<file path="config.mk">
export PLATFORM = asap7
export DESIGN_NAME = sample_feeder
export DESIGN_NICKNAME = d
export VERILOG_FILES = /design/src/rtl/sample_feeder.sv
export SDC_FILE = /design/constraint.sdc
export NUM_CORES = 1
export LEC_CHECK = 0
export BUFFER_PORTS_ARGS = -buffer_cell BUFx2_ASAP7_75t_R
export CELL_PAD_IN_SITES_DETAIL_PLACEMENT = 1
export CELL_PAD_IN_SITES_GLOBAL_PLACEMENT = 1
export CORE_MARGIN = 2.5
export CORE_UTILIZATION = 33
export CORNER = TC
export DETAILED_ROUTE_END_ITERATION = 10
export PLACE_DENSITY = 0.73
export SYNTH_ARGS = -nofsm -noshare
export SYNTH_HDL_FRONTEND = slang
export SYNTH_SLANG_ARGS = --single-unit
</file>
<file path="constraint.sdc">
# times in ps, capacitances in fF
create_clock -name clk -period 240 [get_ports clk]
set_input_delay 12 -clock clk [delete_from_list [all_inputs] [get_ports clk]]
set_output_delay 12 -clock clk [all_outputs]
set_load 5 [all_outputs]
</file>
<file path="src/rtl/sample_feeder.sv">
// Purpose : buffers samples in a small FIFO and offers them one at a time on a data_ready/modwait handshake.
// Latency : a write into an empty FIFO at edge N shows data_ready=1 after edge N+1 (if modwait is low).
// Backpres: writes while full are dropped with a one-cycle overrun pulse; an unacknowledged sample is dropped after TIMEOUT cycles.
//
// Ports:
//   clk, n_reset           - clock (rising edge), asynchronous active-low reset
//   wr_en, wr_data         - sample enqueue side
//   full, empty, overrun   - FIFO status (full/empty decode from occupancy; overrun registered)
//   modwait, err           - controller acknowledge/busy and error flag
//   data_ready, sample     - sample offered to the controller
//   timeout                - pulse: offered sample dropped without acknowledge
//   sample_count           - acknowledged samples, wraps
//   err_count              - rising edges of err, saturates at 255
module sample_feeder #(
  parameter int DATA_W  = 16,
  parameter int DEPTH   = 4,
  parameter int TIMEOUT = 8
) (
  input  logic              clk,
  input  logic              n_reset,
  input  logic              wr_en,
  input  logic [DATA_W-1:0] wr_data,
  output logic              full,
  output logic              empty,
  output logic              overrun,
  input  logic              modwait,
  input  logic              err,
  output logic              data_ready,
  output logic [DATA_W-1:0] sample,
  output logic              timeout,
  output logic [7:0]        sample_count,
  output logic [7:0]        err_count
);

  localparam int AW = $clog2(DEPTH);
  localparam int CW = $clog2(TIMEOUT);
  localparam logic [AW:0]   FULL_CNT  = (AW+1)'(DEPTH);
  localparam logic [CW-1:0] WAIT_LAST = CW'(TIMEOUT - 1);

  typedef enum logic [1:0] {IDLE, PRESENT, WAIT_DONE} state_t;

  state_t            r_state;
  state_t            w_next;
  logic [DATA_W-1:0] r_mem [DEPTH];
  logic [AW-1:0]     r_wr_ptr;
  logic [AW-1:0]     r_rd_ptr;
  logic [AW:0]       r_count;
  logic [CW-1:0]     r_wait_cnt;
  logic              r_err_d;
  logic              r_data_ready;
  logic [DATA_W-1:0] r_sample;
  logic              r_overrun;
  logic              r_timeout;
  logic [7:0]        r_sample_count;
  logic [7:0]        r_err_count;

  logic              w_push;
  logic              w_pop;
  logic              w_ack;
  logic              w_to;

  assign full         = (r_count == FULL_CNT);
  assign empty        = (r_count == '0);
  assign overrun      = r_overrun;
  assign data_ready   = r_data_ready;
  assign sample       = r_sample;
  assign timeout      = r_timeout;
  assign sample_count = r_sample_count;
  assign err_count    = r_err_count;

  // A full FIFO rejects the write even when a pop happens on the same edge.
  assign w_push = wr_en && !full;

  always_comb begin
    w_next = r_state;
    w_pop  = 1'b0;
    w_ack  = 1'b0;
    w_to   = 1'b0;
    case (r_state)
      IDLE: begin
        // modwait still high means the controller is busy: hold off.
        if (!empty && !modwait) begin
          w_next = PRESENT;
          w_pop  = 1'b1;
        end
      end
      PRESENT: begin
        if (modwait) begin
          w_next = WAIT_DONE;
          w_ack  = 1'b1;
        end else if (r_wait_cnt == WAIT_LAST) begin
          w_next = IDLE;
          w_to   = 1'b1;
        end
      end
      WAIT_DONE: begin
        if (!modwait) w_next = IDLE;
      end
      default: w_next = IDLE;
    endcase
  end

  // Storage has no reset; occupancy and pointers define validity.
  always_ff @(posedge clk) begin
    if (w_push) r_mem[r_wr_ptr] <= wr_data;
  end

  always_ff @(posedge clk or negedge n_reset) begin
    if (!n_reset) begin
      r_state        <= IDLE;
      r_wr_ptr       <= '0;
      r_rd_ptr       <= '0;
      r_count        <= '0;
      r_wait_cnt     <= '0;
      r_err_d        <= 1'b0;
      r_data_ready   <= 1'b0;
      r_sample       <= '0;
      r_overrun      <= 1'b0;
      r_timeout      <= 1'b0;
      r_sample_count <= '0;
      r_err_count    <= '0;
    end else begin
      r_state <= w_next;

      if (w_push) r_wr_ptr <= r_wr_ptr + 1'b1;
      if (w_pop)  r_rd_ptr <= r_rd_ptr + 1'b1;
      case ({w_push, w_pop})
        2'b10:   r_count <= r_count + 1'b1;
        2'b01:   r_count <= r_count - 1'b1;
        default: r_count <= r_count;
      endcase

      // Counter value is irrelevant outside PRESENT; it is cleared on entry.
      if (w_pop)                   r_wait_cnt <= '0;
      else if (r_state == PRESENT) r_wait_cnt <= r_wait_cnt + 1'b1;

      // sample only changes on a pop, so it stays stable through WAIT_DONE.
      if (w_pop) r_sample <= r_mem[r_rd_ptr];

      r_data_ready <= (w_next == PRESENT);
      r_overrun    <= wr_en && full;
      r_timeout    <= w_to;

      if (w_ack) r_sample_count <= r_sample_count + 1'b1;

      r_err_d <= err;
      if (err && !r_err_d && (r_err_count != 8'hFF))
        r_err_count <= r_err_count + 1'b1;
    end
  end

endmodule

</file>
==> impl_metrics.json, run 1 <==
{
  "status": "complete, but fails checks",
  "violations": "negative setup slack",
  "crit_chain": "BUFx3 -> NAND3x2 -> BUFx3 -> AND4x2 -> BUFx6f -> AND2x4 -> XNOR2x2",
  "critPathLaunchType": "flip-flop",
  "postLayoutCellArea_um2": 93.5,
  "io_pins": 58,
  "start_util_pct": 34.3,
  "drt_iter0_drc": 171,
  "power_mw": 2.97,
  "hold_viol": 0,
  "ir_worst_vdd_mv": 7.31,
  "wl_um": 1690,
  "leakage_nw": 72.9,
  "drc": 0,
  "end_kind": "flip-flop",
  "post_synth_num_cell_types": 34,
  "required_ps": 292,
  "critPathSlowestCell": "DFFASRHQNx1",
  "ys_ff_latch": 111,
  "fmax_mhz": 3830,
  "hp-class": "in -> async",
  "path_class": "reg -> reg",
  "worst_slack_ps": -21.2,
  "cpMostUsedCell": "BUFx3",
  "grt_overflow": 0,
  "clockBufferDepth": 2,
  "cap_viol_max_count": 0,
  "cp_max_fo": 4,
  "clkTransAtPathRegs_ps": 31,
  "grt_pass1_vias": 5238,
  "wire_per_inst_um": 1.96,
  "cts_buffers": 9,
  "pre_cts_ws_ps": -16.8,
  "die_x_um": 20.0,
  "crit_family": "simple AND/OR/NAND/NOR gates",
  "core-area_um2": 218,
  "nNetsFinal": 770,
  "synth_area_per_cell_um2": 0.135,
  "drive_gt1_share_pct": 37.7,
  "rsz0062_at_grt": "true",
  "clock_skew_ps": 4.83,
  "die_h_um": 20.0,
  "cts_tree": "built",
  "netlist_instances": 555,
  "worst_pin_slew_ps": 133,
  "powerDensity_nw_per_um2": 31800,
  "viasPerCell": 6.22,
  "dr_wl_m3_um": 843,
  "place_area_um2": 85.8,
  "fin_crit_ps": 261,
  "crit_buf_inv": 3,
  "synth_warnings": 1,
  "clock_latency_ps": 68,
  "track_usage_pct": 5.08,
  "root_buffer": "BUFx4",
  "fin_util_pct": 42.9,
  "whs_ps": 2.36,
  "synthToLayoutAreaGrowth_pct": 25.1,
  "ys_seq_area_share_pct": 48.8,
  "cp.arrival_ps": 313,
  "cts_max_level": 3,
  "grt_max_degree": 48,
  "slew_headroom_pct": 58.4,
  "drv_slew": 0,
  "die_area_um2": 402,
  "critical-path-max-stage-delay_ps": 66,
  "place_congestion": 0.558,
  "std_cell_rows": 54,
  "dp.final_hpwl_um": 1250,
  "final_antenna_net_count": 0,
  "grt_pass1_wl_um": 2690,
  "syn_area_um2": 74.7,
  "diodes": 0,
  "period_share_pct": 109,
  "vias": 5359,
  "port_buffers": 57,
  "cts_sinks": 111,
  "dr.pass1.iters": 3,
  "routed-wl-m4_um": 81,
  "wl_m2_um": 714,
  "finalSetupViolCount": 58
}
cells in the mapped netlist (all sizes together):
master,number,area share (%)
AND3,34,4.0
OR4,11,1.5
AND4,3,0.45
DFFHQN,64,25
XOR2,1,0.21
INV,94,5.6
TIEHI,1,0.059
DFFASRHQN,47,24
OR2,1,0.12
BUF,36,4.0
XNOR2,14,3.0
OR3,24,2.8
AND2,9,1.1
AO21,64,7.5
OAI21,6,0.94
AOI211,1,0.23
AOI21,4,0.62
NOR2,36,4.2
OR5,2,0.33
AO32,1,0.16
OA21,23,3.1
OA211,37,5.8
NAND2,41,5.0
NAND3,1,0.39
final timing paths:
check / startpoint / end / slack [ps] / cells past startpoint
setup reg to reg: r_count[0] / r_rd_ptr[1] / -21 / 7
min in group clk: wr_data[0] / r_mem[0][0] / 3 / 4
hold reg to reg: r_mem[1][15] / r_mem[1][15] / 65 / 2
setup / recovery: r_count[0] / r_rd_ptr[1] / -21 / 7
max in group asynchronous: n_reset / sample[10] / 173 / 5
hold / removal: n_reset / r_rd_ptr[1] / 2 / 5
per-stage QoR:
| stage | instances | TNS, ps |
|---|---|---|
| after floorplan | 601 | -813 |
| after global placement | 776 | -320 |
| after detailed placement | 776 | -468 |
| after CTS | 858 | -467 |
| after global routing | 862 | -972 |
| final | 862 | -529 |
sequential cells by signal, summed over array words and instances, names as in the netlist:
signal	cells
r_err_d	1
sample_count	8
overrun	1
r_wait_cnt	3
r_mem	64
err_count	8
r_wr_ptr	2
r_count	3
sample	16
r_rd_ptr	2
timeout	1
r_state	2
cell families (layout without fill, tap and decap cells):
group	after synthesis	count (layout)	synth area share, %
AO/OA/AOI/OAI	136	136	18.4
other	1	47	0.0585
XOR/XNOR	15	15	3.26
flip-flops	111	111	48.8
buffers and inverters	130	281	9.60
AND/OR/NAND/NOR	162	164	19.9
what timing repair did:
action	CTS	global route
cloned	3	0
setup endpoints to repair	52	66
setup buffers	8	2
pin swaps	11	4
hold buffers	55	3
gates resized for setup	15	9
hold endpoints to repair	99	6
report_power, final:
group	internal (mW)	switching (mW)	total (mW)
combinational	0.783	0.783	1.57
sequential	0.975	0.163	1.14
clock	0.0908	0.178	0.269
total	1.85	1.12	2.97
final cells by class:
cell class,instances,area (µm²)
multi-input combinational,315,31.4
inverter,94,4.18
clock buffer,12,1.18
tie,47,2.06
timing repair buffer,171,14.7
clock inverter,4,0.292
tap,108,3.15
fill,1400,125
sequential,111,36.5
placed cells by master, fill, tap and decap left out, types with 9 or more instances in the layout:
cell and n:
BUFx2 115, DFFHQNx1 64, OR4x1 10, INVx1 91, OR3x1 24, BUFx4 9, OA211x2 37, BUFx3 36
OA21x2 23, BUFx6f 20, NAND2x1 38, DFFASRHQNx1 47, XNOR2x2 12, AO21x1 64, TIEHIx1 47, NOR2x1 35
AND3x1 34
per-layer routing:
metal,part of all wire (%),track usage (%),vias to the layer above
M5,2.8,1.50,0
M6,0,0,0
M7,0,0,-
M3,50,10.5,157
M4,4.8,0.993,36
M1,-,-,2145
M2,42,11.6,3021
tightest hold or removal path, cell delays in order:
cell and delay [ps]:
BUFx2 13, BUFx2 15, BUFx2 15, BUFx2 21, BUFx6f 26
No activity file was read; power rests on OpenSTA's default activity.
==> run 2, diff against run 1 <==
CTS_BUF_LIST = BUFx4_ASAP7_75t_R BUFx8_ASAP7_75t_R   (was not set)
SKIP_CTS_REPAIR_TIMING = 1   (was not set)
==> impl_metrics.json, run 2 (same netlist as run 1, synthesis figures left out) <==
{
  "status": "complete, but fails checks",
  "violations": "negative setup slack",
  "slew_headroom_pct": 57.9,
  "crit_buf_inv": 3,
  "hold_viol": 0,
  "whs_ps": 2.89,
  "synthToLayoutAreaGrowth_pct": 24.5,
  "worst_slack_ps": -21.3,
  "cts_sinks": 111,
  "clockBufferDepth": 2,
  "critPathLaunchType": "flip-flop",
  "wire_per_inst_um": 1.94,
  "dr.pass1.iters": 4,
  "drc": 0,
  "die_area_um2": 402,
  "cts_buffers": 9,
  "port_buffers": 57,
  "top_register": "r_mem",
  "worst_pin_slew_ps": 135,
  "core-area_um2": 218,
  "fillers": 1383,
  "fin_crit_ps": 261,
  "cap_viol_max_count": 0,
  "period_share_pct": 109,
  "track_usage_pct": 4.81,
  "diodes": 0,
  "dp.final_hpwl_um": 1250,
  "drive_gt1_share_pct": 37.5,
  "fin_util_pct": 42.7,
  "cts_max_level": 3,
  "die_h_um": 20.0,
  "critPathSlowestCell": "DFFASRHQNx1",
  "final_common_cell": "BUFx2",
  "grt_overflow": 0,
  "nNetsFinal": 770,
  "pre_cts_ws_ps": -16.8,
  "required_ps": 304,
  "clkTransAtPathRegs_ps": 33,
  "mostFrequentLayoutCells": "BUFx2, INVx1, AO21x1, DFFHQNx1",
  "cp_max_fo": 12,
  "critical-path-max-stage-delay_ps": 66,
  "vias": 5325,
  "drt_iter0_drc": 164,
  "wl_um": 1670,
  "leakage_nw": 72.0,
  "tns_ps": -374,
  "final_antenna_net_count": 0,
  "powerDensity_nw_per_um2": 31700,
  "root_buffer": "BUFx4",
  "end_kind": "flip-flop",
  "rsz0062_at_grt": "true",
  "grt_max_degree": 48,
  "cp.arrival_ps": 325,
  "grt_pass1_wl_um": 2530,
  "io_pins": 58,
  "ir_worst_vdd_mv": 7.33,
  "cts_tree": "built",
  "clock_latency_ps": 68,
  "grt_pass1_vias": 4907,
  "place_congestion": 0.558,
  "clock_skew_ps": 5.48,
  "drv_slew": 0,
  "largest_reg_flops": 64,
  "viasPerCell": 6.18,
  "start_util_pct": 34.3,
  "finalSetupViolCount": 56,
  "crit_family": "simple AND/OR/NAND/NOR gates",
  "path_class": "reg -> reg",
  "std_cell_rows": 54,
  "die_x_um": 20.0,
  "crit_chain": "BUFx3 -> NAND3x2 -> INVx4 -> OR4x2 -> BUFx6f -> OR3x1 -> OA21x2",
  "fmax_mhz": 3830,
  "hp-class": "in -> reg"
}
## run 2: changes by cell type in the layout (fill, tap and decap cells not counted), sizes merged
cell,before,now
BUF,183,182
INV,98,99
## run 2: report_power, final
group          total [mW]  switching, mW  internal [mW]
combinational        1.55          0.776          0.769
clock               0.270          0.179         0.0908
sequential           1.14          0.162          0.974
total                2.95           1.12           1.83
## run 2: area by class of cell
type / count / area [µm²] / share of cell area, %
repair buffers: 171 / 14.3 / 15.4
inverters: 94 / 4.18 / 4.50
multi-input cells: 315 / 31.4 / 33.7
flip-flops and latches: 111 / 36.5 / 39.2
clock inverters: 5 / 0.350 / 0.376
clock buffers: 11 / 1.12 / 1.21
well taps: 108 / 3.15 / 3.38
tie cells: 47 / 2.06 / 2.21
## run 2: path summary, 6_finish.rpt
path | start | endpoint | slack [ps] | depth (start not counted)
min in group asynchronous | n_reset | r_rd_ptr[1] | 17 | 6
worst max-delay path | r_count[0] | sample[13] | -21 | 7
worst max register to register | r_count[0] | sample[13] | -21 | 7
worst min register to register | r_mem[1][15] | r_mem[1][15] | 65 | 2
max in group asynchronous | n_reset | sample[7] | 179 | 5
worst min-delay path | wr_data[14] | r_mem[0][14] | 3 | 4
## run 2: worst min-delay path: cells and delay by family
kind	cells	cell delay (ps)
compound gates	1	23
buf+inv	3	54
## run 2: per-layer routing
layer | share of wire [%] | track usage, % | wire length (µm) | vias up
M7 | 0 | 0 | 0 | -
M6 | 0 | 0 | 0 | 0
M5 | 2.4 | 1.45 | 41 | 0
M4 | 5.9 | 1.30 | 98 | 36
M3 | 50 | 9.57 | 834 | 168
M2 | 42 | 11.0 | 700 | 2975
M1 | - | - | - | 2146
## run 2: metrics by stage
| stage | std cells | instance area (µm²) | power [mW] |
|---|---|---|---|
| after floorplan | 601 | 77.8 | 2.37 |
| after global placement | 776 | 85.8 | 2.61 |
| after detailed placement | 776 | 85.8 | 2.64 |
| after CTS | 792 | 87.2 | 2.89 |
| after global routing | 862 | 93.1 | 3.06 |
| final | 862 | 93.1 | 2.95 |
==> run 3, diff against run 2 <==
CORE_UTILIZATION = 44   (was 33)
PLACE_DENSITY = not set   (was 0.73)
PLACE_DENSITY_LB_ADDON = 0.05   (was not set)
==> impl_metrics.json, run 3 (same netlist as run 1, synthesis figures left out) <==
{
  "io_pins": 58,
  "grt_max_degree": 52,
  "critPathSlowestCell": "DFFASRHQNx1",
  "crit_family": "simple AND/OR/NAND/NOR gates",
  "crit_buf_inv": 2,
  "period_share_pct": 110,
  "clock_latency_ps": 69,
  "drv_slew": 0,
  "tns_ps": -902,
  "power_mw": 2.97,
  "start_util_pct": 45.4,
  "dp.final_hpwl_um": 1170,
  "hold_viol": 0,
  "core-area_um2": 164,
  "drc": 0,
  "die_h_um": 18.0,
  "finalSetupViolCount": 72,
  "end_kind": "flip-flop",
  "root_buffer": "BUFx4",
  "top_register": "r_mem",
  "place_congestion": 0.542,
  "grt_pass1_wl_um": 2410,
  "cts_sinks": 111,
  "violations": "negative setup slack",
  "clockBufferDepth": 2,
  "cts_max_level": 3,
  "place_area_um2": 85.6,
  "nNetsFinal": 769,
  "final_antenna_net_count": 0,
  "viasPerCell": 6.22,
  "fin_crit_ps": 263,
  "worst_pin_slew_ps": 132,
  "fmax_mhz": 3800,
  "cts_buffers": 9,
  "mostFrequentLayoutCells": "BUFx2, INVx1, AO21x1, DFFHQNx1",
  "ir_worst_vdd_mv": 6.56,
  "hp-class": "in -> reg",
  "clkTransAtPathRegs_ps": 30,
  "whs_ps": 2.59,
  "fillers": 1208,
  "crit_chain": "NAND3x2 -> INVx4 -> OR4x2 -> BUFx6f -> OR3x1 -> OA21x2",
  "critPathLaunchType": "flip-flop",
  "grt_pass1_vias": 4696,
  "final_common_cell": "BUFx2",
  "path_class": "reg -> reg",
  "critical-path-max-stage-delay_ps": 78,
  "dr.pass1.iters": 4,
  "die_x_um": 18.0,
  "largest_reg_flops": 64,
  "port_buffers": 57,
  "pre_cts_ws_ps": -18.7,
  "std_cell_rows": 47,
  "postLayoutCellArea_um2": 93.3,
  "status": "complete, but fails checks",
  "clock_skew_ps": 5.94,
  "required_ps": 304,
  "drive_gt1_share_pct": 37.6,
  "drt_iter0_drc": 120,
  "synthToLayoutAreaGrowth_pct": 24.9,
  "cp.arrival_ps": 327,
  "powerDensity_nw_per_um2": 31800,
  "track_usage_pct": 5.70,
  "slew_headroom_pct": 58.6,
  "wire_per_inst_um": 1.94,
  "rsz0062_at_grt": "true",
  "wl_um": 1640,
  "die_area_um2": 325,
  "cts_tree": "built",
  "leakage_nw": 74.1,
  "cp_max_fo": 7,
  "cap_viol_max_count": 0,
  "diodes": 0,
  "worst_slack_ps": -22.9,
  "vias": 5270,
  "grt_overflow": 0
}
[run 3: cell types whose count changed in the layout (fill, tap and decap cells not counted), moves of 2 or more]
cell / previous run / this run
INVx3: 4 / 2
BUFx6f: 18 / 25
INVx2: 3 / 5
BUFx3: 39 / 30
NAND2x2: 5 / 3
[run 3: metrics by stage]
stage	std cells	util [%]
after CTS	777	53.0
after global routing	847	56.8
after detailed placement	761	52.1
after global placement	761	52.1
final	847	56.8
after floorplan	601	-
[run 3: routing by layer]
layer	global-route usage (%)	up-vias	routed length, µm
M6	0	0	0
M7	0	-	0
M5	1.79	0	51
M2	13.2	2924	692
M1	-	2140	-
M4	1.60	41	93
M3	11.2	165	806
[run 3: path summary, 6_finish.rpt]
kind                              start  depth (start not counted)            to  slack [ps]
setup reg to reg             r_count[1]                          6    sample[11]         -23
min in group asynchronous       n_reset                          5     sample[8]           4
hold reg to reg            r_mem[2][13]                          2  r_mem[2][13]          63
setup / recovery             r_count[1]                          6    sample[11]         -23
hold / removal              wr_data[15]                          4  r_mem[3][15]           3
max in group asynchronous       n_reset                          5  err_count[0]         171
[run 3: worst min-delay path, stage by stage]
cell and delay (ps):
BUFx2 15, BUFx2 18, BUFx2 21, AO21x1 21
[run 3: power by group]
part	switching [mW]	total [mW]	internal, mW	leakage, nW
clock	0.175	0.271	0.0960	1.74
sequential	0.162	1.14	0.975	23.2
combinational	0.769	1.56	0.792	49.2
total	1.11	2.97	1.86	74.1
[run 3: layout make-up]
cell class | instances | area, µm² | share of cell area [%]
clock buffers | 11 | 1.20 | 1.28
clock inverters | 5 | 0.321 | 0.344
inverters | 94 | 4.18 | 4.48
multi-input cells | 313 | 31.2 | 33.4
flip-flops and latches | 111 | 36.5 | 39.1
well taps | 94 | 2.74 | 2.94
tie cells | 47 | 2.06 | 2.20
repair buffers | 172 | 15.2 | 16.2
